===== src/rtl/pc_branch_unit_if.sv =====
// pc_branch_unit_if
//   Groups the control, stall and status signals of pc_branch_unit.
//   master : the side that issues control and stall requests and observes the PC
//            (control unit / memory model / testbench).
//   slave  : the PC/branch unit itself.
//   Signals
//     busywait      memory stall request, PC holds while high
//     jump/beq/bne  branch controls from the control unit
//     zero          ALU ZERO flag
//     offset        signed 8-bit word offset
//     pc            current program counter
//     branch_taken  one-cycle pulse after a branch/jump target was loaded
//     stalled       high while the unit is in its stall state
//     taken_cnt     saturating count of taken jumps/branches
interface pc_branch_unit_if #(
    parameter int PC_WIDTH  = 32,
    parameter int CNT_WIDTH = 16
);
    logic                 busywait;
    logic                 jump;
    logic                 beq;
    logic                 bne;
    logic                 zero;
    logic [7:0]           offset;
    logic [PC_WIDTH-1:0]  pc;
    logic                 branch_taken;
    logic                 stalled;
    logic [CNT_WIDTH-1:0] taken_cnt;

    modport master (
        output busywait, jump, beq, bne, zero, offset,
        input  pc, branch_taken, stalled, taken_cnt
    );

    modport slave (
        input  busywait, jump, beq, bne, zero, offset,
        output pc, branch_taken, stalled, taken_cnt
    );
endinterface


===== src/rtl/pc_branch_unit.sv =====
// pc_branch_unit
//   Owns the program counter and resolves j/beq/bne from the ALU ZERO flag.
//   A memory stall freezes the decision taken on the stall-entry edge; the
//   frozen PC is applied on the single release edge, so a stall of N busy
//   edges adds exactly N edges of latency.
//   Ports
//     clk    rising-edge clock
//     reset  synchronous, active-high reset
//     bus    pc_branch_unit_if.slave (controls in, pc/status out)
//   Parameters
//     PC_WIDTH   width of the PC and all address arithmetic (>= 10)
//     RESET_PC   PC value loaded on reset
//     CNT_WIDTH  width of the saturating taken counter (>= 2)
module pc_branch_unit #(
    parameter int                     PC_WIDTH  = 32,
    parameter logic [PC_WIDTH-1:0]    RESET_PC  = {PC_WIDTH{1'b0}},
    parameter int                     CNT_WIDTH = 16
) (
    input  logic             clk,
    input  logic             reset,
    pc_branch_unit_if.slave  bus
);

    localparam logic [PC_WIDTH-1:0]  PC_FOUR = {{(PC_WIDTH-3){1'b0}}, 3'b100};
    localparam logic [CNT_WIDTH-1:0] CNT_ONE = {{(CNT_WIDTH-1){1'b0}}, 1'b1};
    localparam logic [CNT_WIDTH-1:0] CNT_MAX = {CNT_WIDTH{1'b1}};

    typedef enum logic [0:0] {
        ST_RUN   = 1'b0,
        ST_STALL = 1'b1
    } state_t;

    state_t               state_r;
    state_t               state_nxt_s;

    logic [PC_WIDTH-1:0]  pc_r;
    logic [PC_WIDTH-1:0]  pc_nxt_s;
    logic [PC_WIDTH-1:0]  pend_pc_r;
    logic [PC_WIDTH-1:0]  pend_pc_nxt_s;
    logic                 pend_taken_r;
    logic                 pend_taken_nxt_s;
    logic                 branch_taken_r;
    logic                 branch_taken_nxt_s;
    logic                 stalled_r;
    logic [CNT_WIDTH-1:0] taken_cnt_r;
    logic [CNT_WIDTH-1:0] taken_cnt_nxt_s;

    logic [PC_WIDTH-1:0]  pc_plus4_s;
    logic [PC_WIDTH-1:0]  offset_ext_s;
    logic [PC_WIDTH-1:0]  target_s;
    logic [PC_WIDTH-1:0]  decided_pc_s;
    logic                 taken_s;

    // Saturating increment: the counter sticks at all-ones instead of wrapping.
    function automatic logic [CNT_WIDTH-1:0] sat_inc(
        input logic [CNT_WIDTH-1:0] cnt,
        input logic                 inc
    );
        logic [CNT_WIDTH-1:0] res;
        if (inc && (cnt != CNT_MAX)) begin
            res = cnt + CNT_ONE;
        end else begin
            res = cnt;
        end
        return res;
    endfunction

    // Branch decision and address arithmetic; only consumed while running.
    always_comb begin
        pc_plus4_s   = pc_r + PC_FOUR;
        offset_ext_s = {{(PC_WIDTH-10){bus.offset[7]}}, bus.offset, 2'b00};
        target_s     = pc_plus4_s + offset_ext_s;
        // Priority JUMP > BEQ > BNE; with BEQ and BNE both set, BNE is ignored.
        taken_s      = bus.jump
                     | (~bus.jump & bus.beq & bus.zero)
                     | (~bus.jump & ~bus.beq & bus.bne & ~bus.zero);
        if (taken_s) begin
            decided_pc_s = target_s;
        end else begin
            decided_pc_s = pc_plus4_s;
        end
    end

    // State and datapath registers; reset overrides everything, including a stall.
    always_ff @(posedge clk) begin
        if (reset) begin
            state_r        <= ST_RUN;
            pc_r           <= RESET_PC;
            pend_pc_r      <= {PC_WIDTH{1'b0}};
            pend_taken_r   <= 1'b0;
            branch_taken_r <= 1'b0;
            stalled_r      <= 1'b0;
            taken_cnt_r    <= {CNT_WIDTH{1'b0}};
        end else begin
            state_r        <= state_nxt_s;
            pc_r           <= pc_nxt_s;
            pend_pc_r      <= pend_pc_nxt_s;
            pend_taken_r   <= pend_taken_nxt_s;
            branch_taken_r <= branch_taken_nxt_s;
            stalled_r      <= (state_nxt_s == ST_STALL);
            taken_cnt_r    <= taken_cnt_nxt_s;
        end
    end

    // Next-state logic: stay in STALL for as long as memory asserts busywait.
    always_comb begin
        state_nxt_s = state_r;
        case (state_r)
            ST_RUN: begin
                if (bus.busywait) begin
                    state_nxt_s = ST_STALL;
                end else begin
                    state_nxt_s = ST_RUN;
                end
            end
            ST_STALL: begin
                if (bus.busywait) begin
                    state_nxt_s = ST_STALL;
                end else begin
                    state_nxt_s = ST_RUN;
                end
            end
            default: begin
                state_nxt_s = ST_RUN;
            end
        endcase
    end

    // Datapath next values. Controls are only looked at in RUN, so ZERO glitches
    // or unknown controls during a stall cannot disturb the frozen decision.
    always_comb begin
        pc_nxt_s           = pc_r;
        pend_pc_nxt_s      = pend_pc_r;
        pend_taken_nxt_s   = pend_taken_r;
        branch_taken_nxt_s = branch_taken_r;
        taken_cnt_nxt_s    = taken_cnt_r;
        case (state_r)
            ST_RUN: begin
                if (bus.busywait) begin
                    pend_pc_nxt_s      = decided_pc_s;
                    pend_taken_nxt_s   = taken_s;
                    branch_taken_nxt_s = 1'b0;
                end else begin
                    pc_nxt_s           = decided_pc_s;
                    branch_taken_nxt_s = taken_s;
                    taken_cnt_nxt_s    = sat_inc(taken_cnt_r, taken_s);
                end
            end
            ST_STALL: begin
                if (bus.busywait) begin
                    branch_taken_nxt_s = branch_taken_r;
                end else begin
                    pc_nxt_s           = pend_pc_r;
                    branch_taken_nxt_s = pend_taken_r;
                    taken_cnt_nxt_s    = sat_inc(taken_cnt_r, pend_taken_r);
                end
            end
            default: begin
                pc_nxt_s = pc_r;
            end
        endcase
    end

    assign bus.pc           = pc_r;
    assign bus.branch_taken = branch_taken_r;
    assign bus.stalled      = stalled_r;
    assign bus.taken_cnt    = taken_cnt_r;

endmodule


===== src/flat_wrapper.sv =====
// flat-port wrapper written by rule: the top's interface ports become plain ports
module pc_branch_unit_flat 
#(
    parameter int                     PC_WIDTH  = 32,
    parameter logic [PC_WIDTH-1:0]    RESET_PC  = {PC_WIDTH{1'b0}},
    parameter int                     CNT_WIDTH = 16
)
  (clk, reset, bus_busywait, bus_jump, bus_beq, bus_bne, bus_zero, bus_offset, bus_pc, bus_branch_taken, bus_stalled, bus_taken_cnt);
  pc_branch_unit_if #(.PC_WIDTH(PC_WIDTH), .CNT_WIDTH(CNT_WIDTH)) bus_i ();
  input  logic clk;
  input  logic reset;
  input wire logic [$bits(bus_i.busywait)-1:0] bus_busywait;
  input wire logic [$bits(bus_i.jump)-1:0] bus_jump;
  input wire logic [$bits(bus_i.beq)-1:0] bus_beq;
  input wire logic [$bits(bus_i.bne)-1:0] bus_bne;
  input wire logic [$bits(bus_i.zero)-1:0] bus_zero;
  input wire logic [$bits(bus_i.offset)-1:0] bus_offset;
  output wire logic [$bits(bus_i.pc)-1:0] bus_pc;
  output wire logic [$bits(bus_i.branch_taken)-1:0] bus_branch_taken;
  output wire logic [$bits(bus_i.stalled)-1:0] bus_stalled;
  output wire logic [$bits(bus_i.taken_cnt)-1:0] bus_taken_cnt;
  assign bus_i.busywait = bus_busywait;
  assign bus_i.jump = bus_jump;
  assign bus_i.beq = bus_beq;
  assign bus_i.bne = bus_bne;
  assign bus_i.zero = bus_zero;
  assign bus_i.offset = bus_offset;
  assign bus_pc = bus_i.pc;
  assign bus_branch_taken = bus_i.branch_taken;
  assign bus_stalled = bus_i.stalled;
  assign bus_taken_cnt = bus_i.taken_cnt;
  pc_branch_unit #(.PC_WIDTH(PC_WIDTH), .RESET_PC(RESET_PC), .CNT_WIDTH(CNT_WIDTH)) u_core (.clk(clk), .reset(reset), .bus(bus_i));
endmodule

===== config.mk =====
export PLATFORM = ihp-sg13g2
export DESIGN_NAME = pc_branch_unit_flat
export DESIGN_NICKNAME = d
export VERILOG_FILES = /design/src/rtl/pc_branch_unit_if.sv /design/src/rtl/pc_branch_unit.sv /design/src/flat_wrapper.sv
export SDC_FILE = /design/constraint.sdc
export NUM_CORES = 1
export LEC_CHECK = 0
export BUFFER_PORTS_ARGS = -buffer_cell sg13g2_buf_2
export CAP_MARGIN = 20
export CORE_MARGIN = 25
export CORE_UTILIZATION = 56
export CTS_CLUSTER_SIZE = 5
export DETAILED_ROUTE_END_ITERATION = 6
export PLACE_DENSITY = 0.79
export SKIP_CTS_REPAIR_TIMING = 1
export SLEW_MARGIN = 20
export SYNTH_ARGS = -nofsm -noshare
export SYNTH_HDL_FRONTEND = slang
export SYNTH_SLANG_ARGS = --single-unit

===== constraint.sdc =====
create_clock -name clk -period 2.3 [get_ports clk]
set_input_delay 0.46 -clock clk [delete_from_list [all_inputs] [get_ports clk]]
set_output_delay 0.46 -clock clk [all_outputs]
set_load 0.01 [all_outputs]

==> results_dict.tcl, run 1 <==
set metrics [dict create \
    power_leakage_nw 504 \
    drtIter0Drc 696 \
    powerDensity_mw_per_mm2 280 \
    timing.final.ws_setup_ns 0.0271 \
    insertedDiodeCount 0 \
    cts_sinks 83 \
    route.vias.total 8705 \
    maxSlewHeadroom 0.854 \
    rows 40 \
    routed_via_density 6.54 \
    drv_fanout 1 \
    worst_slew_pin_slew_ns 0.366 \
    ys.flop_type "dfrbpq_1" \
    synth_most_common_cell "nor2_1" \
    yosysWarningCount 1 \
    p_total_mw 4.60 \
    core_mm2 0.0231 \
    io_pins 65 \
    drtAntennaViolNets 0 \
    cts.reportedPaths.clkPinSlew_ns 0.03 \
    required_ns 2.46 \
    cts_tree "built" \
    start_kind "register" \
    irDropWorstVdd_uv 7440 \
    clock_skew_ns 0.0200 \
    nWellTaps 0 \
    yosysTopAreaCell "dfrbpq_1" \
    drc 0 \
    cap_viol_max_count 0 \
    pre_cts_ws_ns -0.111 \
    start_util 0.572 \
    fin_nets 1336 \
    syn_avg_cell_area_um2 12.9 \
    dpl.hpwl_um 26200 \
    fin_crit_ns 2.27 \
    synth_common_cells "nor2_1 (93), nand2_1 (89), o21ai_1 (86), buf_1 (85), nand3_1 (84)" \
    synthTopCellsByArea "dfrbpq_1 (31%), o21ai_1 (5.9%), nand3_1 (5.8%)" \
    grt-ovfl-total 0 \
    fmax_mhz 440 \
    track_usage 0.105 \
    firstDrtPassIters 7 \
    gp_congestion 0.577 \
    finalCritPeriodShare 0.988 \
    cts_buffers 17 \
    endpoint_kind "register" \
    status "finished, violations left" \
    grt_setup_unrepaired "yes" \
    clk_path_buf_depth 2 \
    fp.dieH_um 204 \
    drv_slew 0 \
    grt_max_degree 17 \
    antenna_found_initial 0 \
    cts-root-buf "buf_8" \
    synth_cell_types 35 \
    drive_gt1_frac 0.123 \
    ys_ff_latch 83 \
    hold_viol_final 0 \
    cp_max_fo 8 \
    violations "max-fanout violations" \
    die_w_um 204 \
    clock_latency_ns 0.31 \
    criticalPathCategory "register to register" \
    synth_top_area_frac 0.308 \
    critPathArrivalTime_ns 2.43 \
    wire_per_inst_um 26.1 \
    syn2layout_area_growth_pct 24.3 \
    netlist_area_mm2 0.0132 \
    dieArea_mm2 0.0414 \
    wirelength_um 34700 \
    synth-seq-area-share 0.308 \
    hold_path.class "register to register" \
    synthCells 1027 \
    first_global_vias 8020 \
    setup_violations 0 \
    grt_pass1_wl_um 51400 \
    numPortBuffers 64 \
    htreeDepth 4 \
]
[critical path, cell delays in order (launching register included)]
cell	delay [ns]
dfrbpq_2	0.21
nand3_1	0.12
buf_8	0.12
buf_1	0.08
nor3_2	0.14
buf_2	0.12
buf_8	0.07
nand3_1	0.10
a221oi_1	0.23
nand4_1	0.17
or2_1	0.14
o21ai_1	0.15
buf_2	0.14
a21oi_2	0.07
o21ai_1	0.14
nand4_1	0.11
[placed cells by master (no fill, tap or decap), types with 2 or more instances in the layout]
cell type,n
nor4_1,10
a21oi_2,9
or2_1,16
buf_16,16
buf_8,8
xor2_1,16
or4_1,15
nor3_1,49
nand2b_1,9
dfrbpq_2,8
nor3_2,4
a221oi_1,9
nor2b_1,23
nand3b_1,13
nand3_1,84
o21ai_1,86
or3_1,6
dfrbpq_1,75
and3_1,15
nand2_1,88
inv_1,42
xnor2_1,38
mux2_1,17
and2_1,33
a22oi_1,31
nand4_1,43
mux2_2,2
nor4_2,14
buf_4,4
tiehi,83
buf_2,94
a21o_1,8
a21oi_1,58
buf_1,193
and4_1,15
nor2_1,93
a21o_2,3
[metal layers]
metal	global-route usage	wire, µm
Metal2	0.246	15800
Metal3	0.178	15800
Metal4	0.00233	2890
Metal5	0	214
[kinds of logic (layout without fill, tap and decap cells)]
logic type                after synthesis  after routing  share of synthesized area
AOI/OAI and AO/OA                     204            204                      0.152
xor gates and xnor gates               54             54                     0.0594
buffers and inverters                 134            357                     0.0777
DFF                                    83             83                      0.308
muxes                                  19             19                     0.0263
other                                   1             83                   0.000550
and+or+nand+nor                       532            532                      0.376
[layout make-up]
class / count / area (µm²)
Multi-Input combinational cell: 809 / 8270
Inverter: 29 / 158
Sequential cell: 83 / 4080
Clock inverter: 13 / 70.8
Timing Repair Buffer: 298 / 2480
Tie cell: 83 / 602
Fill cell: 1160 / 6670
Clock buffer: 17 / 749
[state kept, by name, summed over array words and instances, names as in the netlist]
register / cells
u_core.bus.branch_taken: 1
u_core.bus.taken_cnt: 16
u_core.bus.stalled: 1
u_core.pend_taken_r: 1
u_core.bus.pc: 32
u_core.pend_pc_r: 32
[metrics by stage]
stage | setup TNS [ns] | instances | hold WS (ns) | utilization | instance area, µm²
finish | 0 | 1332 | 0.293 | 0.711 | 16400
global route | -2.51 | 1332 | 0.309 | 0.711 | 16400
detailed placement | -1.07 | 1260 | 0.284 | 0.649 | 15000
global placement | -0.175 | 1260 | 0.278 | 0.649 | 15000
floorplan | 0 | 1109 | 0.265 | - | 13800
CTS | -0.110 | 1290 | 0.293 | 0.685 | 15800
[where the power goes]
part	total (mW)	internal, mW	switching [mW]
Combinational	0.895	0.352	0.543
Clock	1.57	1.06	0.507
Sequential	2.14	2.08	0.0603
Total	4.60	3.49	1.11
[final timing paths]
kind / startpoint / end / slack [ns] / cells past startpoint
min: u_core.pend_pc_r[27] / u_core.pend_pc_r[27] / 0.29 / 2
min reg2reg: u_core.pend_pc_r[27] / u_core.pend_pc_r[27] / 0.29 / 2
max reg2reg: u_core.bus.pc[4] / u_core.bus.pc[31] / 0.03 / 15
max: u_core.bus.pc[4] / u_core.bus.pc[31] / 0.03 / 15
Note: power is estimated with default switching activity, not from simulation.
==> inputs of run 2 (changes only) <==
--- a/config.mk
+++ b/config.mk
@@ -5,7 +5,7 @@
 export SDC_FILE = /design/constraint.sdc
 export NUM_CORES = 1
 export LEC_CHECK = 0
-export BUFFER_PORTS_ARGS = -buffer_cell sg13g2_buf_2
+export BUFFER_PORTS_ARGS = -buffer_cell sg13g2_buf_1
 export CAP_MARGIN = 20
 export CORE_MARGIN = 25
 export CORE_UTILIZATION = 56
==> run 2 against run 1 <==
The run still ends with max-fanout violations unresolved. Flip-flop and latch count is the same. Clock power is essentially flat. Maximum frequency grew 1.2%. Count of clock-buffer cells in the layout is the same. Cell area shrank 1.8%. Combinational power shrank 4.0%. Largest power group unchanged. Highest routed layer unchanged.
==> results_dict.tcl, run 2 (same netlist as run 1, synthesis figures left out) <==
set metrics [dict create \
    setup_violations 0 \
    cts_buffers 17 \
    status "finished, violations left" \
    cap_viol_max_count 0 \
    firstDrtPassIters 5 \
    drc 0 \
    core_mm2 0.0231 \
    finalNonFillerCells 1324 \
    irDropWorstVdd_uv 5090 \
    antenna_found_initial 0 \
    criticalPathCategory "register to register" \
    reg2reg_slack_ns 0.05 \
    start_kind "register" \
    htreeDepth 4 \
    drive_gt1_frac 0.0582 \
    fmax_mhz 445 \
    io_pins 65 \
    drtAntennaViolNets 0 \
    final_cell_mix "buf_1 (259), nor2_1 (92), nand2_1 (89), o21ai_1 (86), nand3_1 (84)" \
    cts_tree "built" \
    gp_congestion 0.550 \
    pre_cts_ws_ns -0.290 \
    clock_skew_ns 0.00784 \
    timing.final.ws_setup_ns 0.0539 \
    route.vias.total 8483 \
    wire_per_inst_um 25.5 \
    cts.reportedPaths.clkPinSlew_ns 0.03 \
    dpl.hpwl_um 26300 \
    first_global_vias 8112 \
    numPlacedInstances 1267 \
    hold_viol_final 0 \
    r2r-start "u_core.bus.pc[7]" \
    routed_via_density 6.41 \
    nWellTaps 0 \
    final_common_cell "buf_1" \
    stdcell_area_mm2 0.0161 \
    min_path_cells 2 \
    fin_crit_ns 2.25 \
    cp_max_fo 8 \
    critPathArrivalTime_ns 2.42 \
    placed_cell_area_mm2 0.0149 \
    reg2reg_to "u_core.pend_pc_r[31]" \
    clock_latency_ns 0.30 \
    syn2layout_area_growth_pct 22.1 \
    area.sequential_mm2 0.00407 \
    reg2reg_depth 14 \
    multiInputGateArea_mm2 0.00820 \
    setup_tns_ns 0 \
    drtIter0Drc 560 \
    cts_sinks 83 \
    maxSlewHeadroom 0.826 \
    grt_max_degree 17 \
    drv_slew 0 \
    cts-root-buf "buf_8" \
    rows 40 \
    grt_pass1_wl_um 51600 \
    worst_slew_pin_slew_ns 0.436 \
    n_fill_cell 1190 \
    final_core_util 0.698 \
    numPortBuffers 64 \
    drv_fanout 1 \
    fin_nets 1328 \
    required_ns 2.48 \
    fp.dieH_um 204 \
    grt-ovfl-total 0 \
    start_util 0.572 \
    wirelength_um 33700 \
    worstHoldStart "u_core.pend_pc_r[1]" \
    endpoint_kind "register" \
    min_delay_worst_endpoint "u_core.pend_pc_r[1]" \
    insertedDiodeCount 0 \
    clk_path_buf_depth 2 \
    track_usage 0.106 \
    dieArea_mm2 0.0414 \
    grt_setup_unrepaired "yes" \
    hold_path.class "register to register" \
    power_leakage_nw 509 \
    violations "max-fanout violations" \
    finalCritPeriodShare 0.977 \
    powerDensity_mw_per_mm2 283 \
    die_w_um 204 \
]
-- run 2: worst max-delay path, stage by stage, from the launching register on --
cell,delay (ns)
dfrbpq_1,0.22
buf_4,0.12
and3_1,0.10
buf_2,0.11
nand3_1,0.09
buf_1,0.16
o21ai_1,0.12
a221oi_1,0.24
nand4_1,0.22
or2_1,0.15
o21ai_1,0.13
buf_2,0.14
a21oi_2,0.07
nor4_1,0.16
nor3_1,0.08
-- run 2: per-stage QoR --
step           power [mW]  hold slack [ns]
6_report             4.56            0.298
4_1_cts              4.51            0.297
3_5_place_dp         2.94            0.289
2_1_floorplan        2.69            0.265
3_3_place_gp         2.93            0.277
5_1_grt              4.72            0.313
-- run 2: worst max path at each step --
stage / start / to / slack (ns) / cells after the start
global route: u_core.bus.pc[6] / u_core.pend_pc_r[30] / -0.05 / 15
detailed placement: bus_offset[2] / u_core.bus.pc[21] / -0.29 / 12
global placement: bus_offset[0] / u_core.bus.pc[23] / -0.13 / 12
CTS: u_core.bus.pc[4] / u_core.bus.pc[21] / -0.02 / 11
floorplan: bus_offset[2] / u_core.bus.pc[21] / 0.06 / 12
finish: u_core.bus.pc[7] / u_core.pend_pc_r[31] / 0.05 / 14
-- run 2: cell type report --
cell class | instances | share of cell area
Clock buffer | 17 | 0.0465
Clock inverter | 13 | 0.00439
Inverter | 29 | 0.00979
Multi-Input combinational cell | 809 | 0.509
Sequential cell | 83 | 0.253
Tie cell | 83 | 0.0374
Timing Repair Buffer | 290 | 0.140
-- run 2: routing by layer --
metal,share of wire,wire length (µm),vias to the layer above,global-route usage
Metal4,0.070,2360,17,0.00307
Metal2,0.46,15600,3857,0.248
Metal1,-,-,4199,-
Metal5,0.0046,154,-,0
Metal3,0.46,15600,410,0.179
-- run 2: power breakdown --
| group | total [mW] | switching (mW) | internal [mW] |
|---|---|---|---|
| Clock | 1.57 | 0.508 | 1.06 |
| Sequential | 2.14 | 0.0587 | 2.08 |
| Combinational | 0.859 | 0.529 | 0.330 |
| Total | 4.56 | 1.10 | 3.47 |
==> inputs of run 3 (changes only) <==
--- a/config.mk
+++ b/config.mk
@@ -11,7 +11,7 @@
 export CORE_UTILIZATION = 56
 export CTS_CLUSTER_SIZE = 5
 export DETAILED_ROUTE_END_ITERATION = 6
-export PLACE_DENSITY = 0.79
+export PLACE_DENSITY = 0.87
 export SKIP_CTS_REPAIR_TIMING = 1
 export SLEW_MARGIN = 20
 export SYNTH_ARGS = -nofsm -noshare
==> run 3 against run 2 <==
The run ends with max-fanout violations, negative setup slack unresolved. Clock skew grew 0.0019 ns. Critical path depth shrank 2. Clock power hardly changed. Hold slack lost 0.0095 ns. Via count grew 6.1%. Sequential power barely moved. Combinational power increased by 2%. First-iteration DRC count is 69% higher. Largest cell class unchanged. Largest power group unchanged.
==> results_dict.tcl, run 3 (same netlist as run 1, synthesis figures left out) <==
set metrics [dict create \
    grt_max_degree 17 \
    cap_viol_max_count 0 \
    p_total_mw 4.57 \
    cts.reportedPaths.clkPinSlew_ns 0.03 \
    hold_viol_final 0 \
    grt_pass1_wl_um 52200 \
    fin_nets 1326 \
    drtAntennaViolNets 0 \
    insertedDiodeCount 0 \
    hold_ws_ns 0.288 \
    firstDrtPassIters 5 \
    violations "max-fanout violations, negative setup slack" \
    clock_skew_ns 0.00969 \
    finalCritPeriodShare 1.02 \
    powerDensity_mw_per_mm2 282 \
    power_leakage_nw 525 \
    track_usage 0.106 \
    final_cell_mix "buf_1 (255), nor2_1 (93), nand2_1 (88), o21ai_1 (86), nand3_1 (84)" \
    endpoint_kind "register" \
    drv_slew 0 \
    routed_via_density 6.81 \
    seqPwrFrac 0.468 \
    first_global_vias 8196 \
    fp.dieH_um 204 \
    wire_per_inst_um 26.8 \
    numPortBuffers 64 \
    gp_congestion 0.573 \
    required_ns 2.44 \
    cp_max_fo 5 \
    cts_sinks 83 \
    drive_gt1_frac 0.0673 \
    critical_path.startpoint "u_core.bus.pc[2]" \
    clk_path_buf_depth 2 \
    criticalPathCategory "register to register" \
    wirelength_um 35400 \
    highest_layer "Metal5" \
    r2r-start "u_core.bus.pc[2]" \
    timing.final.ws_setup_ns -0.0574 \
    die_w_um 204 \
    drtIter0Drc 944 \
    pre_cts_ws_ns -0.139 \
    multiInputGateArea_mm2 0.00825 \
    metal4_length_um 4290 \
    clkPwrFrac 0.340 \
    setup_tns_ns -0.137 \
    htreeDepth 4 \
    setup_violations 5 \
    worst_slew_pin_slew_ns 0.386 \
    cts-root-buf "buf_8" \
    switching_share 0.241 \
    pwr-share-comb 0.191 \
    cts_buffers 17 \
    core_mm2 0.0231 \
    start_util 0.572 \
    final_common_cell "buf_1" \
    drv_fanout 1 \
    syn2layout_area_growth_pct 22.5 \
    start_kind "register" \
    hold_path.class "register to register" \
    nWellTaps 0 \
    status "finished, violations left" \
    cts_tree "built" \
    antenna_found_initial 0 \
    worstHoldStart "u_core.pend_pc_r[22]" \
    drc 0 \
    io_pins 65 \
    fin_crit_ns 2.36 \
    fmax_mhz 424 \
    grt-ovfl-total 0 \
    dieArea_mm2 0.0414 \
    wirelength_metal2_um 15400 \
    route.vias.total 8998 \
    maxSlewHeadroom 0.846 \
    rows 40 \
    final_core_util 0.701 \
    p_sw_mw 1.10 \
    clock_latency_ns 0.30 \
    p_int_mw 3.47 \
    dpl.hpwl_um 26000 \
    area.sequential_mm2 0.00408 \
    critPathArrivalTime_ns 2.50 \
    wl_metal3_um 15500 \
    n_fill_cell 1097 \
    grt_setup_unrepaired "yes" \
    irDropWorstVdd_uv 6150 \
]
## run 3: power by group through the flow
stage / clock [mW] / sequential (mW) / combinational [mW]
final: 1.55 / 2.14 / 0.873
after global routing: 1.63 / 2.14 / 0.948
after CTS: 1.57 / 2.13 / 0.801
after detailed placement: 0 / 2.15 / 0.789
after global placement: 0 / 2.15 / 0.772
after floorplan: 0 / 2.13 / 0.559
## run 3: routing by layer
metal | GRT usage | vias up
Metal1 | - | 4195
Metal2 | 0.252 | 4071
Metal3 | 0.172 | 695
Metal4 | 0.0120 | 37
Metal5 | 0 | -
## run 3: critical path: stages, from the launching register on
cell,delay (ns)
dfrbpq_2,0.22
buf_2,0.11
nor4_2,0.05
nor4_2,0.24
a21o_2,0.20
nand4_1,0.18
a221oi_1,0.23
a22oi_1,0.19
buf_2,0.14
a221oi_1,0.22
or3_1,0.15
a21oi_1,0.11
nor4_2,0.15
## run 3: final timing paths
kind	end	slack (ns)	cells past startpoint
min reg2reg	u_core.pend_pc_r[22]	0.29	2
max reg2reg	u_core.bus.pc[15]	-0.06	12
min	u_core.pend_pc_r[22]	0.29	2
max	u_core.bus.pc[15]	-0.06	12
## run 3: metrics by stage
step                      area, µm²  instances
after global routing          16200       1322
after floorplan               13800       1109
after global placement        14800       1248
after detailed placement      14800       1248
after CTS                     15600       1278
final                         16200       1322
## run 3: area by class of cell
| class | instances | area share |
|---|---|---|
| clock buffers | 17 | 0.0463 |
| repair buffers | 288 | 0.140 |
| tie cells | 83 | 0.0372 |
| inverters | 29 | 0.00976 |
| flip-flops and latches | 83 | 0.252 |
| multi-input cells | 809 | 0.510 |
| clock inverters | 13 | 0.00438 |
